Note: the PDK is modified. The flow below ran on ASAP7 with modified .lib files, in which the cells' delays, pin capacitances and power were randomly rescaled. The results are therefore not those of the original ASAP7. The other PDK files (.lef, .gds, wire RC) are unchanged.

## src/rtl/foc_uart_regbank.sv

```systemverilog
`default_nettype none
// ============================================================================
// Module   : foc_uart_regbank
// Purpose  : UART (8N1) framed register bank for the FOC controller.
//            Frame format: A5 ADDR D3 D2 D1 D0 CSUM, where CSUM is the
//            modulo-256 sum of ADDR..D0 and data is big-endian.
//            A matching frame with a mapped address commits the register
//            in one cycle, together with an O_frame_ok pulse. A checksum,
//            address, framing or inter-byte timeout error pulses O_frame_err.
// Revision : 1.0 - initial release
// ----------------------------------------------------------------------------
// Parameters
//   BAUD_DIV     clock cycles per UART bit (347 -> 115200 baud @ 40 MHz)
//   TIMEOUT_CYC  maximum idle cycles between bytes of one frame
// Ports
//   I_clk_40m        in   1    system clock
//   I_rst            in   1    asynchronous active-high reset
//   I_uart_rx        in   1    UART receive line (asynchronous, idle high)
//   O_uart_tx        out  1    UART transmit line (acknowledge byte)
//   O_en             out  1    motor enable            (reg 0x00)
//   O_control_mode   out  2    loop mode               (reg 0x01)
//   O_motor_polePair out  6    pole pairs              (reg 0x02)
//   O_dir_bits       out  3    direction bits          (reg 0x03)
//   O_targets        out  96   six 16-bit targets      (reg 0x10..0x15)
//   O_gains          out  384  twelve 32-bit gains     (reg 0x20..0x2B)
//   O_frame_ok       out  1    commit pulse
//   O_frame_err      out  1    error pulse
// Build option
//   REGBANK_TX_ACK_EN  when defined, an acknowledge byte is sent on
//                      O_uart_tx after each frame (0x5A ok / 0xEE error);
//                      otherwise O_uart_tx is tied high.
// ============================================================================
module foc_uart_regbank #(
  parameter int BAUD_DIV    = 347,
  parameter int TIMEOUT_CYC = 400000
) (
  input  logic         I_clk_40m,
  input  logic         I_rst,
  input  logic         I_uart_rx,
  output logic         O_uart_tx,
  output logic         O_en,
  output logic [1:0]   O_control_mode,
  output logic [5:0]   O_motor_polePair,
  output logic [2:0]   O_dir_bits,
  output logic [95:0]  O_targets,
  output logic [383:0] O_gains,
  output logic         O_frame_ok,
  output logic         O_frame_err
);

  localparam int BD_W = $clog2(BAUD_DIV);
  localparam int TO_W = $clog2(TIMEOUT_CYC + 1);
  localparam logic [BD_W-1:0] c_baud_last = BD_W'(BAUD_DIV - 1);
  localparam logic [BD_W-1:0] c_baud_half = BD_W'(BAUD_DIV / 2);
  localparam logic [TO_W-1:0] c_to_max    = TO_W'(TIMEOUT_CYC);
  localparam logic [7:0]      c_sync_byte = 8'hA5;

  // --------------------------------------------------------------------------
  // Input synchroniser and falling-edge detect
  // --------------------------------------------------------------------------
  logic r_rx_meta, r_rx_sync, r_rx_prev;

  always_ff @(posedge I_clk_40m or posedge I_rst) begin
    if (I_rst) begin
      r_rx_meta <= 1'b1;
      r_rx_sync <= 1'b1;
      r_rx_prev <= 1'b1;
    end else begin
      r_rx_meta <= I_uart_rx;
      r_rx_sync <= r_rx_meta;
      r_rx_prev <= r_rx_sync;
    end
  end

  logic w_rx_fall;
  assign w_rx_fall = r_rx_prev & ~r_rx_sync;

  // --------------------------------------------------------------------------
  // UART receiver
  // --------------------------------------------------------------------------
  typedef enum logic [1:0] {RX_IDLE, RX_START, RX_DATA, RX_STOP} rx_state_t;

  rx_state_t       r_rx_state, w_rx_next;
  logic [BD_W-1:0] r_baud_cnt;
  logic [2:0]      r_bit_idx;
  logic [7:0]      r_rx_shift;
  logic            w_baud_half, w_baud_last;
  logic            w_rx_done, w_rx_ferr;

  assign w_baud_half = (r_baud_cnt == c_baud_half);
  assign w_baud_last = (r_baud_cnt == c_baud_last);

  always_ff @(posedge I_clk_40m or posedge I_rst) begin
    if (I_rst) r_rx_state <= RX_IDLE;
    else       r_rx_state <= w_rx_next;
  end

  always_comb begin
    w_rx_next = r_rx_state;
    w_rx_done = 1'b0;
    w_rx_ferr = 1'b0;
    case (r_rx_state)
      RX_IDLE:  if (w_rx_fall) w_rx_next = RX_START;
      // A start bit that is high again at mid-bit was only a glitch.
      RX_START: if (w_baud_half) w_rx_next = r_rx_sync ? RX_IDLE : RX_DATA;
      RX_DATA:  if (w_baud_last && (r_bit_idx == 3'd7)) w_rx_next = RX_STOP;
      RX_STOP: begin
        if (w_baud_last) begin
          w_rx_next = RX_IDLE;
          w_rx_done = r_rx_sync;
          w_rx_ferr = ~r_rx_sync;
        end
      end
      default:  w_rx_next = RX_IDLE;
    endcase
  end

  // Counter restarts at mid start bit, so every later sample is mid-bit.
  always_ff @(posedge I_clk_40m or posedge I_rst) begin
    if (I_rst) begin
      r_baud_cnt <= '0;
      r_bit_idx  <= '0;
      r_rx_shift <= '0;
    end else begin
      if ((r_rx_state == RX_IDLE) || ((r_rx_state == RX_START) && w_baud_half) || w_baud_last)
        r_baud_cnt <= '0;
      else
        r_baud_cnt <= r_baud_cnt + 1'b1;

      if (r_rx_state == RX_START) begin
        r_bit_idx <= '0;
      end else if ((r_rx_state == RX_DATA) && w_baud_last) begin
        r_rx_shift <= {r_rx_sync, r_rx_shift[7:1]};
        r_bit_idx  <= r_bit_idx + 1'b1;
      end
    end
  end

  // --------------------------------------------------------------------------
  // Frame parser
  // --------------------------------------------------------------------------
  typedef enum logic [2:0] {P_IDLE, P_ADDR, P_D3, P_D2, P_D1, P_D0, P_CSUM} p_state_t;

  p_state_t        r_p_state, w_p_next;
  logic [7:0]      r_addr;
  logic [31:0]     r_data;
  logic [7:0]      r_sum;
  logic [TO_W-1:0] r_to_cnt;
  logic            r_commit_req, r_cerr_req;
  logic            w_timeout, w_mapped, w_csum_byte, w_csum_good;

  // A byte completing in the same cycle as the timeout wins.
  assign w_timeout   = (r_p_state != P_IDLE) && (r_to_cnt == c_to_max) && !w_rx_done;
  assign w_mapped    = (r_addr <= 8'h03) ||
                       ((r_addr >= 8'h10) && (r_addr <= 8'h15)) ||
                       ((r_addr >= 8'h20) && (r_addr <= 8'h2B));
  assign w_csum_byte = w_rx_done && (r_p_state == P_CSUM);
  assign w_csum_good = (r_rx_shift == r_sum) && w_mapped;

  always_ff @(posedge I_clk_40m or posedge I_rst) begin
    if (I_rst) r_p_state <= P_IDLE;
    else       r_p_state <= w_p_next;
  end

  always_comb begin
    w_p_next = r_p_state;
    if (w_rx_ferr || w_timeout) begin
      w_p_next = P_IDLE;
    end else if (w_rx_done) begin
      case (r_p_state)
        P_IDLE:  w_p_next = (r_rx_shift == c_sync_byte) ? P_ADDR : P_IDLE;
        P_ADDR:  w_p_next = P_D3;
        P_D3:    w_p_next = P_D2;
        P_D2:    w_p_next = P_D1;
        P_D1:    w_p_next = P_D0;
        P_D0:    w_p_next = P_CSUM;
        default: w_p_next = P_IDLE;
      endcase
    end
  end

  always_ff @(posedge I_clk_40m or posedge I_rst) begin
    if (I_rst) begin
      r_addr       <= '0;
      r_data       <= '0;
      r_sum        <= '0;
      r_to_cnt     <= '0;
      r_commit_req <= 1'b0;
      r_cerr_req   <= 1'b0;
    end else begin
      if (w_rx_done) begin
        case (r_p_state)
          P_ADDR: begin
            r_addr <= r_rx_shift;
            r_sum  <= r_rx_shift;
          end
          P_D3, P_D2, P_D1, P_D0: begin
            r_data <= {r_data[23:0], r_rx_shift};
            r_sum  <= r_sum + r_rx_shift;
          end
          default: ;
        endcase
      end

      // Saturating inter-byte timer, only running inside a frame.
      if ((r_p_state == P_IDLE) || w_rx_done)
        r_to_cnt <= '0;
      else if (r_to_cnt != c_to_max)
        r_to_cnt <= r_to_cnt + 1'b1;

      r_commit_req <= w_csum_byte && w_csum_good;
      r_cerr_req   <= w_csum_byte && !w_csum_good;
    end
  end

  // --------------------------------------------------------------------------
  // Register file: the assembled word is held in r_data until the whole
  // frame is verified, so a register only ever changes in one cycle.
  // --------------------------------------------------------------------------
  logic         r_en;
  logic [1:0]   r_mode;
  logic [5:0]   r_pole_pair;
  logic [2:0]   r_dir;
  logic [95:0]  r_targets;
  logic [383:0] r_gains;
  logic         r_frame_ok, r_frame_err;

  always_ff @(posedge I_clk_40m or posedge I_rst) begin
    if (I_rst) begin
      r_en        <= 1'b0;
      r_mode      <= 2'd3;
      r_pole_pair <= 6'd7;
      r_dir       <= '0;
      r_targets   <= '0;
      r_gains     <= '0;
      r_frame_ok  <= 1'b0;
      r_frame_err <= 1'b0;
    end else begin
      r_frame_ok  <= r_commit_req;
      r_frame_err <= r_cerr_req | w_rx_ferr | w_timeout;
      if (r_commit_req) begin
        if (r_addr == 8'h00)
          r_en <= r_data[0];
        else if (r_addr == 8'h01)
          r_mode <= r_data[1:0];
        else if (r_addr == 8'h02)
          r_pole_pair <= r_data[5:0];
        else if (r_addr == 8'h03)
          r_dir <= r_data[2:0];
        else if (r_addr[7:4] == 4'h1)
          r_targets[{r_addr[2:0], 4'b0000} +: 16] <= r_data[15:0];
        else
          r_gains[{r_addr[3:0], 5'b00000} +: 32] <= r_data;
      end
    end
  end

  assign O_en             = r_en;
  assign O_control_mode   = r_mode;
  assign O_motor_polePair = r_pole_pair;
  assign O_dir_bits       = r_dir;
  assign O_targets        = r_targets;
  assign O_gains          = r_gains;
  assign O_frame_ok       = r_frame_ok;
  assign O_frame_err      = r_frame_err;

  // --------------------------------------------------------------------------
  // Optional acknowledge transmitter
  // --------------------------------------------------------------------------
`ifdef REGBANK_TX_ACK_EN
  logic            r_tx_busy;
  logic            r_tx_line;
  logic [8:0]      r_tx_shift;
  logic [3:0]      r_tx_bit;
  logic [BD_W-1:0] r_tx_cnt;

  // Requests arriving while busy are dropped so the current byte is intact.
  always_ff @(posedge I_clk_40m or posedge I_rst) begin
    if (I_rst) begin
      r_tx_busy  <= 1'b0;
      r_tx_line  <= 1'b1;
      r_tx_shift <= '1;
      r_tx_bit   <= '0;
      r_tx_cnt   <= '0;
    end else if (!r_tx_busy) begin
      r_tx_line <= 1'b1;
      if (r_frame_ok || r_frame_err) begin
        r_tx_busy  <= 1'b1;
        r_tx_line  <= 1'b0;
        r_tx_shift <= {1'b1, (r_frame_ok ? 8'h5A : 8'hEE)};
        r_tx_bit   <= '0;
        r_tx_cnt   <= '0;
      end
    end else if (r_tx_cnt == c_baud_last) begin
      r_tx_cnt <= '0;
      if (r_tx_bit == 4'd9) begin
        r_tx_busy <= 1'b0;
        r_tx_line <= 1'b1;
      end else begin
        r_tx_line  <= r_tx_shift[0];
        r_tx_shift <= {1'b1, r_tx_shift[8:1]};
        r_tx_bit   <= r_tx_bit + 1'b1;
      end
    end else begin
      r_tx_cnt <= r_tx_cnt + 1'b1;
    end
  end

  assign O_uart_tx = r_tx_line;
`else
  assign O_uart_tx = 1'b1;
`endif

endmodule
`default_nettype wire

```

## config.mk

```make
export PLATFORM = asap7
export DESIGN_NAME = foc_uart_regbank
export DESIGN_NICKNAME = d
export VERILOG_FILES = /design/src/rtl/foc_uart_regbank.sv
export SDC_FILE = /design/constraint.sdc
export NUM_CORES = 1
export LEC_CHECK = 0
export BC_NLDM_LIB_FILES = /design/modified/asap7sc7p5t_AO_RVT_FF_nldm_211120.lib /design/modified/asap7sc7p5t_INVBUF_RVT_FF_nldm_220122.lib /design/modified/asap7sc7p5t_OA_RVT_FF_nldm_211120.lib /design/modified/asap7sc7p5t_SIMPLE_RVT_FF_nldm_211120.lib /design/modified/asap7sc7p5t_SEQ_RVT_FF_nldm_220123.lib
export BUFFER_PORTS_ARGS = -buffer_cell BUFx2_ASAP7_75t_R
export CORE_UTILIZATION = 40
export CORNER = BC
export DETAILED_ROUTE_END_ITERATION = 10
export GPL_TIMING_DRIVEN = 0
export SYNTH_ARGS = -nofsm -noshare
export SYNTH_HDL_FRONTEND = slang
export SYNTH_SLANG_ARGS = --single-unit
export TNS_END_PERCENT = 30
```

## constraint.sdc

```tcl
# times in ps, capacitances in fF
create_clock -name I_clk_40m -period 1984 [get_ports I_clk_40m]
set_input_delay 396.8 -clock I_clk_40m [delete_from_list [all_inputs] [get_ports I_clk_40m]]
set_output_delay 396.8 -clock I_clk_40m [all_outputs]
set_load 2 [all_outputs]
```

## asap7_excerpts/config.mk

```make
# Excerpt of asap7/config.mk
# The design's config.mk overrides what is set with ?=.
export DONT_USE_CELLS          = *x1p*_ASAP7* *xp*_ASAP7*
export DONT_USE_CELLS          += SDF* ICG*
export IO_PLACER_H             ?= M4
export IO_PLACER_V             ?= M5
export MIN_ROUTING_LAYER       ?= M2
export MIN_CLK_ROUTING_LAYER   ?= M4
export MAX_ROUTING_LAYER       ?= M7
```

## asap7_excerpts/tech.lef

```lef
# Excerpt of asap7/lef/asap7_tech_1x_201209.lef
LAYER M1
  TYPE ROUTING ;
  DIRECTION VERTICAL ;
  PITCH 0.036 ;
  WIDTH 0.018 ;
END M1
LAYER M2
  TYPE ROUTING ;
  DIRECTION HORIZONTAL ;
  WIDTH 0.018 ;
  PITCH 0.045 0.036 ;
END M2
LAYER M3
  TYPE ROUTING ;
  DIRECTION VERTICAL ;
  PITCH 0.036 ;
  WIDTH 0.018 ;
END M3
LAYER M4
  TYPE ROUTING ;
  DIRECTION HORIZONTAL ;
  PITCH 0.048 ;
  WIDTH 0.024 ;
END M4
LAYER M5
  TYPE ROUTING ;
  DIRECTION VERTICAL ;
  PITCH 0.048 ;
  WIDTH 0.024 ;
END M5
LAYER M6
  TYPE ROUTING ;
  DIRECTION HORIZONTAL ;
  PITCH 0.064 ;
  WIDTH 0.032 ;
END M6
LAYER M7
  TYPE ROUTING ;
  DIRECTION VERTICAL ;
  PITCH 0.064 ;
  WIDTH 0.032 ;
  TYPE ROUTING ;
  DIRECTION VERTICAL ;
END M7
# Excerpt of asap7/lef/asap7sc7p5t_28_R_1x_220121a.lef
SITE asap7sc7p5t
  CLASS CORE ;
  SIZE 0.054 BY 0.270 ;
END asap7sc7p5t
```

## asap7_excerpts/setRC.tcl

```tcl
# Excerpt of asap7/setRC.tcl
# kohm/um and fF/um, for estimates until the routed wires are extracted.
set_layer_rc -layer M2 -resistance 4.62311E-02 -capacitance 1.84542E-01
set_layer_rc -layer M3 -resistance 3.63251E-02 -capacitance 1.53955E-01
set_layer_rc -layer M4 -resistance 2.03083E-02 -capacitance 1.89434E-01
set_layer_rc -layer M5 -resistance 1.93005E-02 -capacitance 1.71593E-01
set_layer_rc -layer M6 -resistance 1.18619E-02 -capacitance 1.76146E-01
set_layer_rc -layer M7 -resistance 1.25311E-02 -capacitance 1.47030E-01
set_wire_rc -signal -resistance 3.23151E-02 -capacitance 1.73323E-01
set_wire_rc -clock -resistance 5.13971E-02 -capacitance 1.44549E-01
```

## asap7_excerpts/modified/cells.lib

```liberty
/* modified .lib: these are not the original PDK's values */
/* An excerpt, not the whole library; the values are the modified ones that the flow read. Cells:
   for some kinds of gate, the type with the most instances after synthesis of run 1. Some cells of
   the worst setup path after synthesis of run 1 are included. Some of that path's arcs have their
   delay table, with only the index points near the path's slews and loads. Further tables are
   examples, with their first few index points only. All files have the units and conditions of the
   first. Everything else is left out. */
/* /design/modified/asap7sc7p5t_AO_RVT_FF_nldm_211120.lib (modified) */
library (asap7sc7p5t_AO_RVT_FF_nldm_211120) {
  delay_model : table_lookup;
  capacitive_load_unit (1,ff);
  leakage_power_unit : "1pW";
  time_unit : "1ps";
  voltage_unit : "1V";
  input_threshold_pct_fall : 50;
  input_threshold_pct_rise : 50;
  nom_voltage : 0.77;
  output_threshold_pct_fall : 50;
  output_threshold_pct_rise : 50;
  slew_lower_threshold_pct_fall : 10;
  slew_lower_threshold_pct_rise : 10;
  slew_upper_threshold_pct_fall : 90;
  slew_upper_threshold_pct_rise : 90;
  lu_table_template (delay_template_7x7_x1) {
    variable_1 : input_net_transition;
    variable_2 : total_output_net_capacitance;
  }
  cell (AO21x1_ASAP7_75t_R) {
    area : 0.08748;
    leakage_power () {
      value : 110.72;
    }
    pin (Y) {
      direction : output;
      function : "(A1 * A2) + (B)";
      max_capacitance : 46.08;
      timing () {
        related_pin : "A1";
        timing_sense : positive_unate;
        timing_type : combinational;
        cell_rise (delay_template_7x7_x1) {
          index_1 ("5, 10");
          index_2 ("0.72, 1.44, 2.88");
          values ( \
            "14.7666, 17.4907, 22.37", \
            "15.818, 18.5466, 23.4194" \
          );
        }
      }
    }
    pin (A1) {
      direction : input;
      capacitance : 0.626208;
      rise_capacitance : 0.626208;
      fall_capacitance : 0.617713;
    }
    pin (A2) {
      direction : input;
      capacitance : 0.640515;
      rise_capacitance : 0.640515;
      fall_capacitance : 0.640341;
    }
    pin (B) {
      direction : input;
      capacitance : 0.640808;
      rise_capacitance : 0.633086;
      fall_capacitance : 0.640808;
    }
  }
}
/* /design/modified/asap7sc7p5t_INVBUF_RVT_FF_nldm_220122.lib (modified) */
library (asap7sc7p5t_INVBUF_RVT_FF_nldm_211120) {
  lu_table_template (delay_template_7x7_x1) {
    variable_1 : input_net_transition;
    variable_2 : total_output_net_capacitance;
  }
  power_lut_template (power_template_7x7_x1) {
    variable_1 : input_transition_time;
    variable_2 : total_output_net_capacitance;
  }
  cell (BUFx2_ASAP7_75t_R) {
    area : 0.0729;
    leakage_power () {
      value : 118.291;
    }
    pin (Y) {
      direction : output;
      function : "A";
      max_capacitance : 92.16;
      timing () {
        related_pin : "A";
        timing_sense : positive_unate;
        timing_type : combinational;
        cell_rise (delay_template_7x7_x1) {
          index_1 ("5, 10");
          index_2 ("1.44, 2.88");
          values ( \
            "8.59811, 10.1477", \
            "9.63125, 11.1769" \
          );
        }
      }
    }
    pin (A) {
      direction : input;
      capacitance : 0.617435;
      rise_capacitance : 0.617435;
      fall_capacitance : 0.617075;
    }
  }
  cell (INVx1_ASAP7_75t_R) {
    area : 0.04374;
    leakage_power () {
      value : 72.0818;
    }
    pin (Y) {
      direction : output;
      function : "!A";
      max_capacitance : 46.08;
      timing () {
        related_pin : "A";
        timing_sense : negative_unate;
        timing_type : combinational;
        cell_rise (delay_template_7x7_x1) {
          index_1 ("20, 40");
          index_2 ("0.72, 1.44, 2.88");
          values ( \
            "6.77535, 9.01259, 12.538", \
            "9.03443, 12.0012, 16.7237" \
          );
        }
      }
      internal_power () {
        related_pin : "A";
        rise_power (power_template_7x7_x1) {
          index_1 ("5, 10, 20");
          index_2 ("0.72, 1.44, 2.88");
          values ( \
            "0.28725, 0.295841, 0.30289", \
            "0.276572, 0.281743, 0.286976", \
            "0.280302, 0.282322, 0.284008" \
          );
        }
      }
    }
    pin (A) {
      direction : input;
      capacitance : 0.642693;
      rise_capacitance : 0.642657;
      fall_capacitance : 0.642693;
    }
  }
}
/* /design/modified/asap7sc7p5t_OA_RVT_FF_nldm_211120.lib (modified) */
library (asap7sc7p5t_OA_RVT_FF_nldm_211120) {
  lu_table_template (delay_template_7x7_x1) {
    variable_1 : input_net_transition;
    variable_2 : total_output_net_capacitance;
  }
  power_lut_template (power_template_7x7_x1) {
    variable_1 : input_transition_time;
    variable_2 : total_output_net_capacitance;
  }
  cell (OA21x2_ASAP7_75t_R) {
    area : 0.10206;
    leakage_power () {
      value : 253.361;
    }
    pin (Y) {
      direction : output;
      function : "(A1 * B) + (A2 * B)";
      max_capacitance : 92.16;
      timing () {
        related_pin : "A1";
        timing_sense : positive_unate;
        timing_type : combinational;
        cell_rise (delay_template_7x7_x1) {
          index_1 ("5, 10");
          index_2 ("1.44, 2.88, 5.76");
          values ( \
            "17.9893, 20.9, 25.8856", \
            "19.6702, 22.5816, 27.5634" \
          );
        }
      }
      internal_power () {
        related_pin : "B";
        when : "(!A1 * A2)";
        rise_power (power_template_7x7_x1) {
          index_1 ("5, 10");
          index_2 ("1.44, 2.88, 5.76");
          values ( \
            "0.234366, 0.245212, 0.257298", \
            "0.227998, 0.238124, 0.250852" \
          );
        }
      }
    }
    pin (A1) {
      direction : input;
      capacitance : 0.60599;
      rise_capacitance : 0.597918;
      fall_capacitance : 0.60599;
    }
    pin (A2) {
      direction : input;
      capacitance : 0.63552;
      rise_capacitance : 0.63552;
      fall_capacitance : 0.635453;
    }
    pin (B) {
      direction : input;
      capacitance : 0.623595;
      rise_capacitance : 0.623595;
      fall_capacitance : 0.616667;
    }
  }
}
/* /design/modified/asap7sc7p5t_SIMPLE_RVT_FF_nldm_211120.lib (modified) */
library (asap7sc7p5t_SIMPLE_RVT_FF_nldm_250407) {
  lu_table_template (delay_template_7x7) {
    variable_1 : input_net_transition;
    variable_2 : total_output_net_capacitance;
  }
  cell (AND2x2_ASAP7_75t_R) {
    area : 0.08748;
    cell_leakage_power : 212.024;
    leakage_power () {
      value : 212.024;
    }
    pin (Y) {
      direction : output;
      function : "(A * B)";
      max_capacitance : 92.16;
      timing () {
        related_pin : "A";
        timing_sense : positive_unate;
        timing_type : combinational;
        cell_rise (delay_template_7x7) {
          index_1 ("5, 10");
          index_2 ("1.44, 2.88");
          values ( \
            "14.953, 17.5134", \
            "15.9511, 18.509" \
          );
        }
      }
    }
    pin (A) {
      direction : input;
      capacitance : 0.706909;
      rise_capacitance : 0.706909;
      fall_capacitance : 0.692795;
    }
    pin (B) {
      direction : input;
      capacitance : 0.721264;
      rise_capacitance : 0.720174;
      fall_capacitance : 0.721264;
    }
  }
  cell (FAx1_ASAP7_75t_R) {
    area : 0.20412;
    cell_leakage_power : 178.879;
    leakage_power () {
      value : 178.879;
    }
    pin (CON) {
      direction : output;
      function : "(!A * !B) + (!A * !CI) + (!B * !CI)";
      max_capacitance : 46.08;
      timing () {
        related_pin : "A";
        timing_sense : negative_unate;
        timing_type : combinational;
        cell_rise (delay_template_7x7) {
          index_1 ("5, 10, 20");
          index_2 ("0.72, 1.44, 2.88");
          values ( \
            "9.27043, 11.7652, 16.6998", \
            "10.1643, 12.6674, 17.6167", \
            "11.7993, 14.3023, 19.2641" \
          );
        }
      }
    }
    pin (SN) {
      direction : output;
      function : "(A * B * !CI) + (A * !B * CI) + (!A * B * CI) + (!A * !B * !CI)";
      max_capacitance : 46.08;
    }
    pin (A) {
      direction : input;
      capacitance : 2.08415;
      rise_capacitance : 2.08415;
      fall_capacitance : 2.08223;
    }
    pin (B) {
      direction : input;
      capacitance : 2.28682;
      rise_capacitance : 2.28348;
      fall_capacitance : 2.28682;
    }
    pin (CI) {
      direction : input;
      capacitance : 1.68432;
      rise_capacitance : 1.68202;
      fall_capacitance : 1.68432;
    }
  }
  cell (NAND2x1_ASAP7_75t_R) {
    area : 0.08748;
    cell_leakage_power : 189.129;
    leakage_power () {
      value : 189.129;
    }
    pin (Y) {
      direction : output;
      function : "(!A) + (!B)";
      max_capacitance : 46.08;
      timing () {
        related_pin : "A";
        timing_sense : negative_unate;
        timing_type : combinational;
        cell_rise (delay_template_7x7) {
          index_1 ("5, 10");
          index_2 ("0.72, 1.44");
          values ( \
            "5.35091, 6.73247", \
            "6.48185, 7.87166" \
          );
        }
      }
    }
    pin (A) {
      direction : input;
      capacitance : 1.28399;
      rise_capacitance : 1.28399;
      fall_capacitance : 1.24392;
    }
    pin (B) {
      direction : input;
      capacitance : 1.28585;
      rise_capacitance : 1.28394;
      fall_capacitance : 1.28585;
    }
  }
  cell (NOR2x1_ASAP7_75t_R) {
    area : 0.08748;
    cell_leakage_power : 57.7999;
    leakage_power () {
      value : 57.7999;
    }
    pin (Y) {
      direction : output;
      function : "(!A * !B)";
      max_capacitance : 46.08;
      timing () {
        related_pin : "A";
        timing_sense : negative_unate;
        timing_type : combinational;
        cell_rise (delay_template_7x7) {
          index_1 ("5, 10");
          index_2 ("0.72, 1.44");
          values ( \
            "7.2763, 9.30214", \
            "8.58328, 10.6738" \
          );
        }
      }
    }
    pin (A) {
      direction : input;
      capacitance : 1.02407;
      rise_capacitance : 0.989585;
      fall_capacitance : 1.02407;
    }
    pin (B) {
      direction : input;
      capacitance : 1.03794;
      rise_capacitance : 1.03794;
      fall_capacitance : 1.0361;
    }
  }
  cell (OR3x1_ASAP7_75t_R) {
    area : 0.08748;
    cell_leakage_power : 131.052;
    leakage_power () {
      value : 131.052;
    }
    pin (Y) {
      direction : output;
      function : "(A) + (B) + (C)";
      max_capacitance : 46.08;
      timing () {
        related_pin : "A";
        timing_sense : positive_unate;
        timing_type : combinational;
        cell_rise (delay_template_7x7) {
          index_1 ("5, 10, 20");
          index_2 ("0.72, 1.44, 2.88");
          values ( \
            "8.28799, 10.0149, 13.2516", \
            "9.45553, 11.1846, 14.4276", \
            "11.0503, 12.8042, 16.0916" \
          );
        }
      }
    }
    pin (A) {
      direction : input;
      capacitance : 0.614473;
      rise_capacitance : 0.614473;
      fall_capacitance : 0.613319;
    }
    pin (B) {
      direction : input;
      capacitance : 0.576396;
      rise_capacitance : 0.565372;
      fall_capacitance : 0.576396;
    }
    pin (C) {
      direction : input;
      capacitance : 0.607492;
      rise_capacitance : 0.595173;
      fall_capacitance : 0.607492;
    }
  }
  cell (TIEHIx1_ASAP7_75t_R) {
    area : 0.04374;
    cell_leakage_power : 1.13295;
    leakage_power () {
      value : 1.13295;
    }
    pin (H) {
      direction : output;
      function : "1";
    }
  }
  cell (XNOR2x2_ASAP7_75t_R) {
    area : 0.16038;
    cell_leakage_power : 347.321;
    leakage_power () {
      value : 347.321;
    }
    pin (Y) {
      direction : output;
      function : "(A * B) + (!A * !B)";
      max_capacitance : 92.16;
      timing () {
        related_pin : "A";
        timing_sense : non_unate;
        timing_type : combinational;
        cell_rise (delay_template_7x7) {
          index_1 ("5, 10, 20");
          index_2 ("1.44, 2.88");
          values ( \
            "24.8824, 27.6032", \
            "26.2688, 28.9962", \
            "28.6955, 31.4194" \
          );
        }
      }
    }
    pin (A) {
      direction : input;
      capacitance : 1.48267;
      rise_capacitance : 1.47389;
      fall_capacitance : 1.48267;
    }
    pin (B) {
      direction : input;
      capacitance : 1.38965;
      rise_capacitance : 1.38965;
      fall_capacitance : 1.25796;
    }
  }
}
/* /design/modified/asap7sc7p5t_SEQ_RVT_FF_nldm_220123.lib (modified) */
library (asap7sc7p5t_SEQ_RVT_FF_nldm_220123) {
  lu_table_template (delay_template_7x7) {
    variable_1 : input_net_transition;
    variable_2 : total_output_net_capacitance;
  }
  power_lut_template (passive_power_template_7x1) {
    variable_1 : input_transition_time;
  }
  cell (DFFASRHQNx1_ASAP7_75t_R) {
    area : 0.37908;
    leakage_power () {
      value : 488.118;
    }
    pin (QN) {
      direction : output;
      function : "IQN";
      max_capacitance : 46.08;
      timing () {
        related_pin : "CLK";
        timing_sense : non_unate;
        timing_type : rising_edge;
        cell_fall (delay_template_7x7) {
          index_1 ("5, 10, 20");
          index_2 ("1.44, 2.88");
          values ( \
            "48.9332, 56.5755", \
            "50.7933, 58.4363", \
            "54.1764, 61.8299" \
          );
        }
      }
    }
    pin (CLK) {
      direction : input;
      capacitance : 0.62894;
      rise_capacitance : 0.62894;
      fall_capacitance : 0.628698;
      internal_power () {
        when : "(!D * !RESETN * !SETN * !QN)";
        rise_power (passive_power_template_7x1) {
          index_1 ("5, 10");
          values ( \
            "0.62886, 0.619761" \
          );
        }
      }
    }
    pin (D) {
      direction : input;
      capacitance : 0.779286;
      rise_capacitance : 0.779286;
      fall_capacitance : 0.775639;
    }
    pin (RESETN) {
      direction : input;
      capacitance : 1.00364;
      rise_capacitance : 1.00364;
      fall_capacitance : 1.00038;
    }
    pin (SETN) {
      direction : input;
      capacitance : 1.45558;
      rise_capacitance : 1.45264;
      fall_capacitance : 1.45558;
    }
    ff (IQN,IQNN) {
      clear : "!SETN";
      clocked_on : "CLK";
      next_state : "!D";
      preset : "!RESETN";
    }
  }
}
```

Results with the modified .lib:
# After elaboration in Yosys (flattened, before gate mapping)
# Cells that the tools add are included.
[op_classes]
addsub = 6
n_lt_le_gt_ge = 5
n_eq_ne = 24
n_shift = 4
muxes = 22
n_bitwise = 10
reduce_logical = 39
[op_table]
columns = ["cell", "count"]
rows = [
  ["bitwise mux 384 bit", 1],
  ["variable shift 32 x 11 -> 384 bit, first input constant", 1],
  ["variable part select 32 x 11 -> 384 bit", 1],
  ["bitwise mux 96 bit", 1],
  ["variable shift 16 x 9 -> 96 bit, first input constant", 1],
  ["variable part select 16 x 9 -> 96 bit", 1],
  ["2-to-1 mux 19 bit", 2],
  ["adder 19 x 1 -> 19 bit, second input constant", 1],
  ["== test 19 bit, second input constant", 1],
  ["!= test 19 bit, second input constant", 1],
  ["one-hot mux 3 bit (6 select lines)", 1],
  ["== test 8 x 2 -> 1 bit, second input constant", 2],
  ["one-hot mux 8 bit (2 select lines)", 1],
  ["== test 3 bit, second input constant", 4],
  ["2-to-1 mux 3 bit", 4],
  ["AND reduction 6 bit", 2],
  ["logical AND 1 bit", 11],
  ["negation 9 -> 11 bit", 1],
  ["2-to-1 mux 2 bit", 5],
  ["AND reduction 2 bit", 5],
  ["adder 9 x 1 -> 9 bit, second input constant", 1],
  ["== test 9 x 8 -> 1 bit, second input constant", 1],
  ["== test 9 bit, second input constant", 1],
  ["2-to-1 mux 9 bit", 1],
  ["33 further kinds", 59],
]
[totals]
register_bits = 591
input_bits = 3
out_inout_bits = 495

# Longest topological paths before layout
# Gate-level depths: netlist of run 1.
[depth]
depth_word = 7
depth_mapped = 9

# Worst setup path after synthesis of run 1
# OpenSTA, ideal clock, no wires.
[synth_timing]
kind = "register to output"
start = "register r_mode[0], in the netlist O_control_mode[0]"
end = "output O_control_mode[0]"
arrival_ps = 60.9
t_required_ps = 1587.2
setup_slack_ps = 1526.3
path_stages_with_launch = 2
path_buffers = 0
path_cell_list = "DFFASRHQNx1 -> INVx1"
[synth_lines]
columns = ["element", "line_no", "text"]
rows = [
  ["from (decl)", "221", "logic [1:0] r_mode;"],
  ["from (signal assigned)", "245", "r_mode <= r_data[1:0];"],
  ["to (decl)", "42", "output logic [1:0] O_control_mode,"],
]
# No word-level cell between the ends.

# Cells and area after synthesis of run 1, for the excerpt's cell types
[synth_cell_usage]
columns = ["cell", "count", "total_area_um2"]
rows = [
  ["DFFASRHQNx1", 591, 224.036],
  ["INVx1", 547, 23.926],
  ["NAND2x1", 266, 23.270],
  ["OA21x2", 265, 27.046],
  ["AO21x1", 223, 19.508],
  ["AND2x2", 212, 18.546],
  ["BUFx2", 166, 12.101],
  ["OR3x1", 64, 5.599],
  ["NOR2x1", 45, 3.937],
  ["XNOR2x2", 15, 2.406],
  ["FAx1", 2, 0.408],
  ["TIEHIx1", 1, 0.044],
  ["types not in the excerpt (27)", 351, 38.185],
  ["total", 2748, 399.011],
]

# Slew, load and delay along the worst setup path after synthesis of run 1
# OpenSTA, ideal clock, no wires.
[synth_launch]
kind = "register to output"
launch_clock_arrival_ps = 0.0
[synth_path_arcs]
columns = ["cell", "arc", "edge_in_out", "in_slew_ps", "fanout", "load_cap_fF", "cell_delay_ps", "t_out_ps"]
rows = [
  ["DFFASRHQNx1", "CLK to QN", "rise to fall", 0.0, 2, 1.89, 49.5, 49.5],
  ["INVx1", "A to Y", "fall to rise", 26.0, 1, 2.00, 11.4, 60.9],
]
[synth_capture]
arrival_ps = 60.9
t_required_ps = 1587.2
setup_slack_ps = 1526.3

Results with the modified .lib:
==> flow_metrics.env, run 1 <==
export IMPL_combPwrFrac_pct=5.4
export IMPL_grt_pass1_wl_microns=16900
export IMPL_post_cts_resized=0
export IMPL_r2r_start="r_rx_shift[0]$_DFFE_PP0P_"
export IMPL_outcome="completed"
export IMPL_endpoint_kind="async pin"
export IMPL_final_cells=4195
export IMPL_utilization_pct=49.2
export IMPL_ys_types=39
export IMPL_synthAdderAreaFrac_pct=0.135
export IMPL_wirelength_microns=12200
export IMPL_path_class="input port to async pin"
export IMPL_setup_viol=0
export IMPL_hpwl_microns=9080
export IMPL_clock_latency_ps=49
export IMPL_worstPathArrival_ps=594
export IMPL_intPower_w=0.000695
export IMPL_yosysSeqAreaShare_pct=56.1
export IMPL_die_w_microns=33.6
export IMPL_grt_usage_pct=12.6
export IMPL_rows=116
export IMPL_ys_async_sr_fraction_pct=100
export IMPL_path_max_fanout=57
export IMPL_drv_max_cap_violation_count=0
export IMPL_period_minus_slack_ps=560
export IMPL_hold_violations=0
export IMPL_drc_errors=0
export IMPL_ant_nets=0
export IMPL_diodes=0
export IMPL_tightest_slew_ps=171
export IMPL_routed_via_density=7.02
export IMPL_finalClockSkew_ps=6.32
export IMPL_finalSetupTns_ps=0
export IMPL_grt_pass1_vias=24400
export IMPL_rsz0062_at_grt="no"
export IMPL_swShare_pct=24.6
export IMPL_placed_area_sq_um=473
export IMPL_worst_hold_slack_ps=39.6
export IMPL_numPortBuffers=496
export IMPL_boundaryPins=498
export IMPL_initial_core_util_pct=40.4
export IMPL_mostFrequentLayoutCells="BUFx2, TIEHIx1, DFFASRHQNx1, INVx1, NAND2x1"
export IMPL_p_leak_nw=528
export IMPL_drtPass1Iterations=4
export IMPL_power_switching_w=0.000227
export IMPL_synth_largest_area_cell="DFFASRHQNx1"
export IMPL_grt_max_degree=65
export IMPL_cts_buffers_inserted=34
export IMPL_netlist_instances=2748
export IMPL_synth_top_area_share_pct=56.1
export IMPL_cts_max_path_buffers=3
export IMPL_cts_tree="done"
export IMPL_clkPwrFrac_pct=44.0
export IMPL_overflow=0
export IMPL_layout_worst_path_cycle_share_pct=28.2
export IMPL_synth_comb_area_leader="simple AND/OR/NAND/NOR gates"
export IMPL_postCtsHoldBufs=0
export IMPL_die_area_sq_mm=0.00113
export IMPL_post_drt_wl_per_cell_microns=2.91
export IMPL_synth_simple_area_share_pct=16.9
export IMPL_min_from="r_rx_meta$_DFF_PP1_"
export IMPL_design_area_sq_um=486
export IMPL_drive_gt1_share_pct=33.0
export IMPL_power_frac_seq_pct=50.6
export IMPL_areaGrowthSynthToFinish_pct=21.7
export IMPL_ys_flop_type="DFFASRHQNx1"
export IMPL_mostFrequentLayoutCell="BUFx2"
export IMPL_critPathLaunchType="input port"
export IMPL_synth_compound_area_share_pct=16.1
export IMPL_fp_dieH_microns=33.6
export IMPL_hold_class="flop to flop"
export IMPL_cts_setup_buffers=0
export IMPL_synth_seq_cells=591
export IMPL_worstPathRequired_ps=2017
export IMPL_core_sq_um=988
export IMPL_netlist_area_sq_um=399
export IMPL_n_fill_cell=5457
export IMPL_cts_htree_levels=2
export IMPL_syn_area_per_cell_sq_um=0.145
export IMPL_num_nets_final=3886
export IMPL_yosysWarningCount=1
export IMPL_dp_cells=4136
export IMPL_ir_drop_mv=0.917
export IMPL_gp_congestion=0.585
export IMPL_setup_worst_path_start="I_rst"
export IMPL_powerDensity_mw_per_mm2=1900
export IMPL_cts_sinks=591
export IMPL_clk_pin_slew_ps=12
export IMPL_ctsRootBufferMaster="BUFx8"
export IMPL_drtIter0Drc=711
export IMPL_relSlewSlack_pct=46.5
export IMPL_vias=29400
export IMPL_synthTopCellsByArea="DFFASRHQNx1, OA21x2, INVx1"
export IMPL_final_max_slew_viol_count=0
export IMPL_synth_xor_area_share_pct=0.965
export IMPL_max_freq_ghz=1.78
==> registers in the layout (all words and copies together) (netlist names), 6 cells and up <==
name / count
O_gains: 384
O_targets: 96
r_data: 32
r_to_cnt: 19
r_baud_cnt: 9
r_addr: 8
r_rx_shift: 8
r_sum: 8
O_motor_polePair: 6
==> stage by stage <==
step,setup WS [ps],total power [W]
floorplan,40.1,0.000520
global placement,-403,0.000523
detailed placement,1431,0.000527
CTS,1451,0.000925
global route,1426,0.000938
finish,1424,0.000922
==> final cells by class <==
cell class / count / area, sq um / area share [%]
inverters: 549 / 24.1 / 4.96
repair buffers: 506 / 39.4 / 8.10
plain buffers: 195 / 14.7 / 3.03
multi-input cells: 1412 / 136 / 28.0
flip-flops and latches: 591 / 224 / 46.1
clock buffers: 43 / 11.3 / 2.33
well taps: 291 / 8.49 / 1.75
clock inverters: 16 / 1.72 / 0.354
tie cells: 592 / 25.9 / 5.33
==> cells in the mapped netlist (45+ instances only) <==
master       number
AND3x1           82
DFFASRHQNx1     591
NOR2x1           45
NAND2x1         266
AOI21x1          60
OA21x2          265
BUFx2           166
OR3x1            64
INVx1           547
AO21x1          223
AND2x2          212
OAI21x1          63
==> cells by family after synthesis <==
group | after synthesis
buffers and inverters | 744
XOR/XNOR | 24
AO/OA/AOI/OAI | 635
adder cells (fa/ha/maj) | 3
flip-flops | 591
AND/OR/NAND/NOR | 750
other | 1
==> metal layers <==
layer	share of wire (%)	routed length [microns]	track usage [%]	vias to the layer above
M4	11	1350	3.52	389
M7	0	0	0	-
M5	3.7	450	2.63	0
M6	0	0	0	0
M2	36	4400	29.7	16900
M3	49	5990	26.1	2013
M1	-	-	-	10200
==> worst paths after layout <==
kind | end | slack, ps | cells past startpoint
worst max register to register | r_sum[5]$_DFFE_PP0P_ | 1713 | 9
max in group I_clk_40m | O_gains[81] | 1455 | 2
worst min register to register | r_rx_sync$_DFF_PP1_ | 40 | 1
worst min-delay path | r_rx_sync$_DFF_PP1_ | 40 | 1
min in group asynchronous | O_gains[229]$_DFFE_PP0P_ | 346 | 2
worst max-delay path | r_rx_sync$_DFF_PP1_ | 1424 | 5
==> worst max-delay path: stages <==
cell	delay (ps)
BUFx2	8
INVx3	23
BUFx16f	21
BUFx16f	18
BUFx16f	22
==> power by group through the flow <==
| stage | Clock [W] | Sequential (W) | Combinational, W |
|---|---|---|---|
| 3_5_place_dp | 0 | 0.000477 | 0.0000492 |
| 2_1_floorplan | 0 | 0.000478 | 0.0000422 |
| 5_1_grt | 0.000419 | 0.000466 | 0.0000525 |
| 4_1_cts | 0.000407 | 0.000468 | 0.0000492 |
| 3_3_place_gp | 0 | 0.000478 | 0.0000454 |
| 6_report | 0.000406 | 0.000466 | 0.0000497 |
Note: power is estimated with default switching activity, not from simulation.
==> run 2: changes to the inputs <==
clock period = 580 ps   (was 1984 ps; I/O delays follow)
Results with the modified .lib:
==> run 2 against run 1 <==
  * The run now ends with max-slew violations unresolved
  * Sequential power rose to 3.4 times the previous value
  * First-iteration DRC count is 26% lower
  * Die area stayed put
==> flow_metrics.env, run 2 (synthesized netlist as in run 1, its figures left out) <==
export IMPL_hpwl_microns=8960
export IMPL_intPower_w=0.00236
export IMPL_die_area_sq_mm=0.00113
export IMPL_critPathLaunchType="input port"
export IMPL_overflow=0
export IMPL_grt_max_degree=148
export IMPL_post_cts_resized=0
export IMPL_grt_pass1_wl_microns=16900
export IMPL_largest_reg_flops=384
export IMPL_path_max_fanout=113
export IMPL_grtUsagem4_pct=3.44
export IMPL_reg2reg_to="r_sum[5]$_DFFE_PP0P_"
export IMPL_num_nets_final=3884
export IMPL_boundaryPins=498
export IMPL_numPortBuffers=496
export IMPL_clk_pin_slew_ps=11
export IMPL_cts_htree_levels=2
export IMPL_mostFrequentLayoutCell="BUFx2"
export IMPL_path_class="input port to async pin"
export IMPL_swShare_pct=24.9
export IMPL_setup_slack_ps=191
export IMPL_reg2reg_setup_slack_ps=306
export IMPL_mostFrequentLayoutCells="BUFx2, TIEHIx1, DFFASRHQNx1, INVx1, NAND2x1"
export IMPL_gp_congestion=0.583
export IMPL_crit_path_cell_trace="BUFx2, INVx13, BUFx24, BUFx24, BUFx24, BUFx24"
export IMPL_ctsRootBufferMaster="BUFx8"
export IMPL_setup_worst_path_start="I_rst"
export IMPL_cts_sinks=591
export IMPL_final_max_slew_viol_count=29
export IMPL_routed_via_density=7.06
export IMPL_ant_nets=0
export IMPL_initial_core_util_pct=40.4
export IMPL_busiest_layer="M2"
export IMPL_power_frac_seq_pct=50.8
export IMPL_die_w_microns=33.6
export IMPL_grt_usage_pct=12.6
export IMPL_cts_tree="done"
export IMPL_r2r_start="r_rx_shift[1]$_DFFE_PP0P_"
export IMPL_clock_latency_ps=50
export IMPL_dp_slack_ps=263
export IMPL_relSlewSlack_pct=-7.32
export IMPL_cp_slowest_stage_delay_ps=32
export IMPL_power_switching_w=0.000783
export IMPL_drc_errors=0
export IMPL_power_w=0.00314
export IMPL_crit_path_end="r_rx_prev$_DFF_PP1_"
export IMPL_endpoint_kind="async pin"
export IMPL_reg2reg_depth=9
export IMPL_rows=116
export IMPL_worstPathRequired_ps=592
export IMPL_drive_gt1_share_pct=33.0
export IMPL_cts_setup_buffers=0
export IMPL_p_leak_nw=529
export IMPL_clkPwrFrac_pct=43.8
export IMPL_grtUsagem3_pct=26.1
export IMPL_rsz0062_at_grt="no"
export IMPL_critPathSlowestCell="BUFx24"
export IMPL_finalClockSkew_ps=8.09
export IMPL_wirelength_microns=12200
export IMPL_postCtsHoldBufs=0
export IMPL_combPwrFrac_pct=5.5
export IMPL_grt_pass1_vias=24800
export IMPL_violations="max-slew violations"
export IMPL_drv_max_cap_violation_count=0
export IMPL_vias=29600
export IMPL_areaGrowthSynthToFinish_pct=21.9
export IMPL_hold_violations=0
export IMPL_hold_class="flop to flop"
export IMPL_setup_viol=0
export IMPL_post_drt_wl_per_cell_microns=2.90
export IMPL_powerDensity_mw_per_mm2=6460
export IMPL_grt_use_m2_pct=29.7
export IMPL_cts_max_path_buffers=3
export IMPL_period_minus_slack_ps=389
export IMPL_fp_dieH_microns=33.6
export IMPL_core_sq_um=988
export IMPL_drtPass1Iterations=4
export IMPL_cts_buffers_inserted=34
export IMPL_diodes=0
export IMPL_drtIter0Drc=528
export IMPL_tightest_slew_ps=343
export IMPL_outcome="finished, violations left"
export IMPL_crit_top_cell="BUFx24"
export IMPL_max_freq_ghz=2.57
export IMPL_layout_worst_path_cycle_share_pct=67.1
export IMPL_ir_drop_mv=3.18
export IMPL_worstPathArrival_ps=402
==> run 2: changes by cell type in the layout (fill, tap and decap cells not counted), sizes merged <==
cell     change
BUF          -8
CKINVDC      +1
INV          +4
==> run 2: area by class of cell <==
type / count / area (sq um)
clock inverters: 21 / 2.42
tie cells: 592 / 25.9
plain buffers: 195 / 14.7
clock buffers: 37 / 10.7
repair buffers: 504 / 39.7
well taps: 291 / 8.49
multi-input cells: 1412 / 136
inverters: 549 / 24.2
flip-flops and latches: 591 / 224
fillers: 5386 / 501
==> run 2: per-stage QoR <==
| stage | cells | cell area [sq um] | TNS [ps] | hold WS [ps] | util [%] |
|---|---|---|---|---|---|
| finish | 4192 | 486 | 0 | 36.2 | 49.2 |
| floorplan | 3339 | 425 | 0 | 35.2 | - |
| global placement | 4126 | 470 | -1053 | 36.2 | 47.5 |
| global route | 4192 | 486 | 0 | 38.0 | 49.2 |
| CTS | 4188 | 485 | 0 | 36.6 | 49.1 |
| detailed placement | 4130 | 471 | 0 | 36.4 | 47.7 |
==> run 2: routing by layer <==
| layer | wire (microns) | part of all wire (%) | vias up |
|---|---|---|---|
| M1 | - | - | 10200 |
| M2 | 4380 | 36 | 16900 |
| M3 | 5980 | 49 | 2147 |
| M4 | 1360 | 11 | 393 |
| M5 | 440 | 3.6 | 2 |
| M6 | 0 | 0 | 0 |
| M7 | 0 | 0 | - |
==> run 2: how the worst min path moves through the flow <==
stage	slack, ps	endpoint	cells past startpoint	start
after detailed placement	36	r_rx_sync$_DFF_PP1_	1	r_rx_meta$_DFF_PP1_
after CTS	37	r_rx_sync$_DFF_PP1_	1	r_rx_meta$_DFF_PP1_
final	36	r_rx_sync$_DFF_PP1_	1	r_rx_meta$_DFF_PP1_
after floorplan	35	r_rx_sync$_DFF_PP1_	1	r_rx_meta$_DFF_PP1_
after global placement	36	r_rx_sync$_DFF_PP1_	1	r_rx_meta$_DFF_PP1_
after global routing	38	r_rx_sync$_DFF_PP1_	1	r_rx_meta$_DFF_PP1_
==> run 2: critical path: cells and delay by family <==
kind / cells / cell delay [ps]
buf+inv: 6 / 100
==> run 2: power groups by stage <==
stage	combinational, W	sequential [W]	clock (W)
floorplan	0.000144	0.00163	0
global placement	0.000155	0.00163	0
detailed placement	0.000162	0.00163	0
CTS	0.000163	0.00160	0.00138
global route	0.000180	0.00159	0.00142
finish	0.000172	0.00160	0.00137
